## config.mk

```make
export PLATFORM = ihp-sg13g2
export DESIGN_NAME = piso_serializer
export DESIGN_NICKNAME = d
export VERILOG_FILES = /design/src/rtl/piso_serializer.sv
export SDC_FILE = /design/constraint.sdc
export NUM_CORES = 1
export LEC_CHECK = 0
export BUFFER_PORTS_ARGS = -buffer_cell sg13g2_buf_2
export CAP_MARGIN = 10
export CORE_AREA = 25 25 88 91
export CTS_CLUSTER_DIAMETER = 40
export DETAILED_ROUTE_END_ITERATION = 6
export DIE_AREA = 0 0 113 116
export GPL_TIMING_DRIVEN = 0
export MAX_ROUTING_LAYER = Metal4
export PLACE_DENSITY = 0.48
export REMOVE_ABC_BUFFERS = 1
export SLEW_MARGIN = 10
export SYNTH_ARGS = -nofsm -noshare
export SYNTH_HDL_FRONTEND = slang
export SYNTH_SLANG_ARGS = --single-unit
```

## constraint.sdc

```tcl
create_clock -name clk -period 0.8 [get_ports clk]
set_input_delay 0.12 -clock clk [delete_from_list [all_inputs] [get_ports clk]]
set_output_delay 0.12 -clock clk [all_outputs]
set_load 0.005 [all_outputs]
```

## src/rtl/piso_serializer.sv

```systemverilog
// piso_serializer: parallel-in serial-out shifter with valid/ready on both sides.
// Accepts one WIDTH-bit word per load handshake and shifts it out one bit per
// accepted serial beat. frame_start/frame_last mark the first and last bits.
// A new word can load on the edge that accepts the last bit, so frames stream
// back-to-back with no idle cycle.
//
// Ports:
//   clk           clock, rising edge
//   rst           asynchronous active-low reset
//   parallel_in   word to serialize, sampled on load handshake
//   load_valid    upstream word available
//   load_ready    serializer can take a word this cycle (combinational)
//   serial_out    current serial bit
//   serial_valid  serial_out carries a valid bit
//   serial_ready  downstream accepts the current bit
//   frame_start   first bit of a word is presented
//   frame_last    last bit of a word is presented
//   busy          a word is being shifted
module piso_serializer #(
    parameter int unsigned WIDTH     = 4,
    parameter bit          MSB_FIRST = 1'b1
) (
    input  logic             clk,
    input  logic             rst,
    input  logic [WIDTH-1:0] parallel_in,
    input  logic             load_valid,
    output logic             load_ready,
    output logic             serial_out,
    output logic             serial_valid,
    input  logic             serial_ready,
    output logic             frame_start,
    output logic             frame_last,
    output logic             busy
);

    localparam int unsigned CNT_W = (WIDTH > 1) ? $clog2(WIDTH) : 1;
    localparam logic [CNT_W-1:0] CNT_LAST = CNT_W'(WIDTH - 1);

    typedef enum logic {
        IDLE  = 1'b0,
        SHIFT = 1'b1
    } state_t;

    state_t           state;
    state_t           state_nxt;
    logic [WIDTH-1:0] sreg;
    logic [WIDTH-1:0] sreg_nxt;
    logic [CNT_W-1:0] cnt;
    logic [CNT_W-1:0] cnt_nxt;
    logic             at_last;

    assign at_last = (cnt == CNT_LAST);

    // State, shift register and bit counter
    always_ff @(posedge clk or negedge rst) begin
        if (!rst) begin
            state <= IDLE;
            sreg  <= '0;
            cnt   <= '0;
        end else begin
            state <= state_nxt;
            sreg  <= sreg_nxt;
            cnt   <= cnt_nxt;
        end
    end

    // Next-state and output decode
    always_comb begin
        state_nxt    = state;
        sreg_nxt     = sreg;
        cnt_nxt      = cnt;
        load_ready   = 1'b0;
        serial_valid = 1'b0;
        serial_out   = 1'b0;
        frame_start  = 1'b0;
        frame_last   = 1'b0;
        busy         = 1'b0;

        case (state)
            IDLE: begin
                load_ready = 1'b1;
                if (load_valid) begin
                    sreg_nxt  = parallel_in;
                    cnt_nxt   = '0;
                    state_nxt = SHIFT;
                end
            end

            SHIFT: begin
                busy         = 1'b1;
                serial_valid = 1'b1;
                serial_out   = MSB_FIRST ? sreg[WIDTH-1] : sreg[0];
                frame_start  = (cnt == '0);
                frame_last   = at_last;
                // Accept the next word only on the edge that retires the last bit
                load_ready   = at_last && serial_ready;

                if (serial_ready) begin
                    if (at_last) begin
                        if (load_valid) begin
                            sreg_nxt = parallel_in;
                            cnt_nxt  = '0;
                        end else begin
                            state_nxt = IDLE;
                        end
                    end else begin
                        // Shift toward the output end, zero fill behind
                        if (MSB_FIRST) begin
                            sreg_nxt = {sreg[WIDTH-2:0], 1'b0};
                        end else begin
                            sreg_nxt = {1'b0, sreg[WIDTH-1:1]};
                        end
                        cnt_nxt = cnt + CNT_W'(1);
                    end
                end
            end

            default: begin
                state_nxt = IDLE;
            end
        endcase
    end

endmodule

```

==> impl_metrics.csv, run 1 <==
group,metric,value,unit
timing,finalClockSkew,0.000617,ns
floorplanning,die_h,116,um
setup_path,rrSetupSlack,-0.007,ns
synth,seq_area_frac_synth,0.479,
timing,fmax,1240,MHz
route,drc,0,
grt,antenna_found_initial,0,
floorplanning,die_area,0.0131,mm2
route,viasPerCell,5.32,
timing,setup_viol_count_final,2,
place,place_congestion,0.611,
final_layout,fillerInstances,302,
synth,yosysWarnings,1,
synth,ys_ff_latch,7,
clock_tree,cts_root_buf,"buf_2",
final_layout,area.growth.synth_to_final,33.9,%
synth,netlist_instances,46,
setup_path,crit_type,"flop to flop",
floorplanning,coreArea,0.00401,mm2
outcome,status,"finished, violations left",
clock_tree,cts.htree.levels,1,
clock_tree,cts_num_sinks,7,
timing,final_hold_viol_count,0,
timing,drv_fanout,0,
clock_tree,postCtsHoldBufs,0,
place,port_buffers,13,
timing,slew_viol_final,0,
clock_tree,cts_tree,"done",
route,routed_wl,1800,um
floorplanning,rows,17,
worst_hold_path,holdCritStartpoint,"parallel_in[0]",
final_layout,drive_gt1_frac,0.311,
grt,globalRoute.totalOverflow,0,
timing,layout_setup_ws,-0.00694,ns
route,drt-initial-drc-count,59,
place,place_inst,59,
clock_tree,cts_buffer_depth,2,
setup_path,critPathLaunch,"state$_DFF_PN0_",
setup_path,critical_path_required,0.81,ns
power,power.leakage,191,nW
job,cap_violations,0,
setup_path,arrival,0.82,ns
place,dp_hpwl,1310,um
route,routed_wire_length_per_instance,24.3,um
clock_tree,insertion_delay,0.15,ns
timing,worst_pin_slew,0.153,ns
clock_tree,clkTransAtPathRegs,0.05,ns
grt,grt_pass1_vias,441,
worst_hold_path,hold_path_class,"primary input to flop",
floorplanning,pin_count,14,
timing,grt_setup_unrepaired,"true",
setup_path,worstPathMaxFanout,7,
final_layout,final_cell_area,960,um2
power,vdd_drop_max,0.00550,V
timing,max_slew_margin,0.939,
final_layout,final_cells,74,
synth,avgSynthCellArea,15.6,um2
setup_path,cp-end-kind,"flop",
floorplanning,start_util,0.179,
route,drtPass1Iterations,3,
setup_path,start_kind,"flop",
outcome,violations,"negative setup slack",
floorplanning,taps,0,
setup_path,r2r_start,"state$_DFF_PN0_",
timing,fin_crit,0.807,ns
setup_path,path_delay_family,"compound AO/OA/AOI/OAI gates",
power,p_per_area,1480,mW/mm2
grt,grt_max_degree,9,
final_layout,final_nets,83,
setup_path,cp_num_buf_inv,1,
timing,hold_slack,0.153,ns
clock_tree,cts_made_buffers,3,
timing,final.period_utilization,1.01,
route,ant_nets,0,
grt,gr-usage-all-layers,0.0283,
route,vias,394,
setup_path,slowest_stage,"dfrbpq_2",
setup_path,cp_cell_sequence,"buf_1 > mux2_1 > o21ai_1 > a221oi_1",
setup_path,slowest_delay,0.22,ns
final_layout,antenna_cells,0,
grt,grt_pass1_wl,2840,um
synth,synth_area,717,um2
synth,synth.distinct_cells,18,
floorplanning,fp.dieW,113,um
place,placed_cell_area,835,um2
==> state kept, by name, indices dropped and copies added (netlist names) <==
name,count
state,1
cnt,2
sreg,4
==> through the flow <==
stage | setup WS (ns) | total power [W] | TNS (ns) | utilization
3_5_place_dp | -0.107 | 0.00117 | -0.498 | 0.208
4_1_cts | -0.0477 | 0.00142 | -0.0871 | 0.233
3_3_place_gp | -0.0376 | 0.00116 | -0.119 | 0.206
2_1_floorplan | 0.0719 | 0.000988 | 0 | -
5_1_grt | -0.0708 | 0.00154 | -0.459 | 0.239
6_report | -0.00694 | 0.00142 | -0.00842 | 0.239
==> per-layer routing <==
layer,track usage,vias up,routed length [um]
Metal1,-,224,-
Metal2,0.0464,166,876
Metal3,0.0364,4,903
Metal4,0,0,19
Metal5,-,-,0
==> cells in the final DEF, fill, tap and decap left out <==
| cell | n |
|---|---|
| nor2b_1 | 1 |
| nand3_1 | 1 |
| buf_2 | 16 |
| nor2_1 | 3 |
| nand2_1 | 5 |
| dfrbpq_1 | 4 |
| and2_1 | 1 |
| inv_2 | 1 |
| buf_1 | 12 |
| o21ai_1 | 4 |
| inv_1 | 5 |
| mux2_1 | 2 |
| xor2_1 | 1 |
| nand2b_1 | 1 |
| a221oi_1 | 3 |
| nor2b_2 | 2 |
| and2_2 | 1 |
| a21o_1 | 1 |
| dfrbpq_2 | 3 |
| a22oi_1 | 1 |
| nor3_1 | 3 |
| nor4_1 | 3 |
==> worst register-to-register path: stages (launching register included) <==
cell and delay, ns:
dfrbpq_2 0.22, buf_1 0.08, mux2_1 0.13, o21ai_1 0.08, a221oi_1 0.15
==> logic make-up after synthesis <==
kind of cell    Yosys count  synth area share
compound gates            9             0.144
xor+xnor                  1            0.0203
buf+inv                   6            0.0481
flops                     7             0.479
mux                       2            0.0506
simple gates             21             0.258
==> final timing paths <==
| check | to | depth (start not counted) |
|---|---|---|
| worst max-delay path | sreg[2]$_DFFE_PN0P_ | 4 |
| worst min-delay path | sreg[0]$_DFFE_PN0P_ | 3 |
| worst max register to register | sreg[2]$_DFFE_PN0P_ | 4 |
| worst min register to register | sreg[0]$_DFFE_PN0P_ | 2 |
| max in group asynchronous | state$_DFF_PN0_ | 1 |
| min in group asynchronous | sreg[0]$_DFFE_PN0P_ | 1 |
==> cell usage after synthesis <==
cell      instances  area share
nand2_1           5       0.051
nor2b_2           1       0.018
inv_1             5       0.038
a22oi_1           1       0.015
nor4_1            3       0.046
a221oi_1          3       0.061
dfrbpq_1          7        0.48
xor2_1            1       0.020
o21ai_1           4       0.051
nand3_1           1       0.013
and2_1            2       0.025
a21o_1            1       0.018
mux2_1            2       0.051
nor3_1            3       0.038
nor2_1            3       0.030
buf_1             1       0.010
nand2b_1          1       0.013
nor2b_1           2       0.025
==> where the power goes <==
part / internal (W) / total [W] / switching [W]
clock network: 0.0000779 / 0.000164 / 0.0000858
logic: 0.000283 / 0.000530 / 0.000247
registers: 0.000666 / 0.000727 / 0.0000609
==> what timing repair did <==
action / CTS / global route
setup endpoints to repair: 10 / 9
pin swaps: 3 / 2
resized for setup: 9 / 0
setup buffers: 5 / 8
==> final cells by class <==
type | count | area, um2 | share of cell area
clock buffer | 3 | 27.2 | 0.0284
multi-input combinational | 33 | 345 | 0.359
sequential | 7 | 348 | 0.363
clock inverter | 1 | 5.44 | 0.00567
timing repair buffer | 25 | 205 | 0.214
inverter | 5 | 29.0 | 0.0302
Power figures use the tool's default switching activity.
==> run 2: changes to the inputs <==
--- a/config.mk
+++ b/config.mk
@@ -5,6 +5,7 @@
 export SDC_FILE = /design/constraint.sdc
 export NUM_CORES = 1
 export LEC_CHECK = 0
+export ABC_AREA = 1
 export BUFFER_PORTS_ARGS = -buffer_cell sg13g2_buf_2
 export CAP_MARGIN = 10
 export CORE_AREA = 25 25 88 91
@@ -13,7 +14,7 @@
 export DIE_AREA = 0 0 113 116
 export GPL_TIMING_DRIVEN = 0
 export MAX_ROUTING_LAYER = Metal4
-export PLACE_DENSITY = 0.48
+export PLACE_DENSITY = 0.49
 export REMOVE_ABC_BUFFERS = 1
 export SLEW_MARGIN = 10
 export SYNTH_ARGS = -nofsm -noshare
==> impl_metrics.csv, run 2 <==
group,metric,value,unit
final_layout,fillerInstances,289,
floorplanning,coreArea,0.00401,mm2
timing,finalClockSkew,0.00449,ns
clock_tree,cts_num_sinks,7,
timing,final.period_utilization,0.992,
timing,hold_slack,0.155,ns
place,port_buffers,13,
setup_path,cp-end-kind,"output pin",
timing,grt_setup_unrepaired,"true",
final_layout,final_nets,97,
place,place_inst,72,
clock_tree,clkTransAtPathRegs,0.05,ns
final_layout,final_cells,88,
timing,fmax,1260,MHz
synth,seq_area_frac_synth,0.455,
synth,synth_comb_area_leader,"simple AND/OR/NAND/NOR gates",
synth,ys_ff_latch,7,
route,routed_wl,1660,um
clock_tree,cts_tree,"done",
final_layout,multi_input_area,390,um2
timing,slew_viol_final,0,
final_layout,drive_gt1_frac,0.432,
grt,grt_pass1_vias,436,
synth,synth_area_leaders,"dfrbpq_1, nand2_1, inv_1, nand2_2, nand3_1",
floorplanning,taps,0,
place,dp_hpwl,1220,um
synth,synth.area.mux_share,0,
power,clock_power_share,0.105,
final_layout,antenna_cells,0,
setup_path,start_kind,"flop",
place,place_congestion,0.602,
setup_path,worstPathMaxFanout,4,
floorplanning,pin_count,14,
final_layout,largest_reg_flops,4,
route,drc,0,
final_layout,final_common_cell,"nand2_1",
route,drtPass1Iterations,4,
synth,synth_compound_area_frac,0.0602,
timing,drv_fanout,0,
setup_path,crit_type,"flop to output pin",
timing,max_slew_margin,0.958,
grt,gr-usage-all-layers,0.0243,
clock_tree,cts.htree.levels,1,
floorplanning,rows,17,
grt,antenna_found_initial,0,
power,vdd_drop_max,0.00514,V
power,seqPwrFrac,0.488,
synth,synth_area,753,um2
final_layout,final_core_util,0.263,
timing,worst_pin_slew,0.105,ns
power,power.leakage,187,nW
power,p_per_area,1440,mW/mm2
final_layout,register_area,348,um2
route,drt-initial-drc-count,22,
final_layout,area.growth.synth_to_final,40.0,%
final_layout,most-common-layout-cells,"nand2_1, buf_2, nand2_2, buf_1, inv_1",
synth,synth_top_cell_by_area,"dfrbpq_1",
timing,final_hold_viol_count,0,
final_layout,reg_top3,"sreg (4), cnt (2), state (1)",
synth,synth.distinct_cells,14,
final_layout,largest-register,"sreg",
grt,grt_max_degree,9,
synth,yosys.area.top_type_share,0.455,
setup_path,critical_path_required,0.68,ns
clock_tree,insertion_delay,0.15,ns
synth,synthSimpleGateAreaFrac,0.407,
power,p_switching,0.000471,W
synth,synth.most_common_cell,"nand2_1",
power,switching_share,0.310,
route,vias,419,
clock_tree,cts_buffer_depth,2,
outcome,status,"finished clean",
route,ant_nets,0,
job,cap_violations,0,
floorplanning,start_util,0.188,
power,p_int,0.00105,W
worst_hold_path,hold_path_class,"primary input to flop",
clock_tree,cts_root_buf,"buf_2",
synth,avgSynthCellArea,12.8,um2
clock_tree,cts_made_buffers,3,
route,viasPerCell,4.76,
timing,setup_viol_count_final,0,
grt,grt_pass1_wl,2400,um
floorplanning,die_area,0.0131,mm2
timing,fin_crit,0.794,ns
power,p_comb_frac,0.407,
floorplanning,die_h,116,um
synth,synthTopCellsByCount,"nand2_1, inv_1, dfrbpq_1",
synth,synth_xor_area_frac,0,
synth,yosysWarnings,1,
synth,ys.flop_type,"dfrbpq_1",
floorplanning,fp.dieW,113,um
grt,globalRoute.totalOverflow,0,
route,routed_wire_length_per_instance,18.8,um
setup_path,arrival,0.67,ns
synth,netlist_instances,59,
## run 2: layer usage
metal   vias to the layer above  wire length, um  GRT usage  part of all wire
Metal4                        0                0          0                 0
Metal5                        -                0          -                 0
Metal2                      178              786     0.0394              0.47
Metal1                      241                -          -                 -
Metal3                        0              872     0.0316              0.53
## run 2: cell type report
class | instances | share of cell area
Multi-Input combinational cell | 42 | 0.370
Sequential cell | 7 | 0.330
Timing Repair Buffer | 26 | 0.219
Inverter | 9 | 0.0499
Clock buffer | 3 | 0.0258
Clock inverter | 1 | 0.00516
## run 2: timing repair
action | CTS | global route
setup buffers | 6 | 6
endpoints found under the setup margin | 11 | 8
pin swaps | 2 | 2
gates resized for setup | 7 | 10
hold buffers | 0 | 0
## run 2: critical path, stage by stage (launching register included)
cell      delay, ns
dfrbpq_2       0.22
nand2_2        0.06
buf_2          0.10
nor2_1         0.06
buf_2          0.08
## run 2: worst paths after layout
| path | start | endpoint | slack [ns] | depth (start not counted) |
|---|---|---|---|---|
| hold / removal | serial_ready | cnt[0]$_DFFE_PN0P_ | 0.16 | 3 |
| setup reg to reg | state$_DFF_PN0_ | sreg[2]$_DFFE_PN0P_ | 0.006 | 7 |
| max in group asynchronous | rst | sreg[2]$_DFFE_PN0P_ | 0.56 | 1 |
| setup / recovery | cnt[0]$_DFFE_PN0P_ | frame_last | 0.006 | 4 |
| min in group asynchronous | rst | cnt[0]$_DFFE_PN0P_ | 0.21 | 1 |
| hold reg to reg | sreg[1]$_DFFE_PN0P_ | sreg[1]$_DFFE_PN0P_ | 0.30 | 2 |
## run 2: power by group through the flow
| stage | clock network (W) | logic, W | registers, W |
|---|---|---|---|
| detailed placement | 0 | 0.000441 | 0.000733 |
| finish | 0.000159 | 0.000619 | 0.000743 |
| global placement | 0 | 0.000421 | 0.000749 |
| CTS | 0.000163 | 0.000529 | 0.000739 |
| floorplan | 0 | 0.000271 | 0.000730 |
| global route | 0.000175 | 0.000705 | 0.000751 |
## run 2: logic make-up after synthesis
family,Yosys count
compound gates,5
flops,7
buf+inv,10
simple gates,37
## run 2: stage by stage
stage | total power [W] | worst slack (ns) | setup TNS [ns] | instance area [um2]
floorplan | 0.00100 | 0.0904 | 0 | 746
finish | 0.00152 | 0.00638 | 0 | 1050
CTS | 0.00143 | -0.0000695 | -0.0000695 | 971
global placement | 0.00117 | -0.0125 | -0.0161 | 864
global route | 0.00163 | -0.0532 | -0.192 | 1050
detailed placement | 0.00117 | -0.0753 | -0.370 | 871
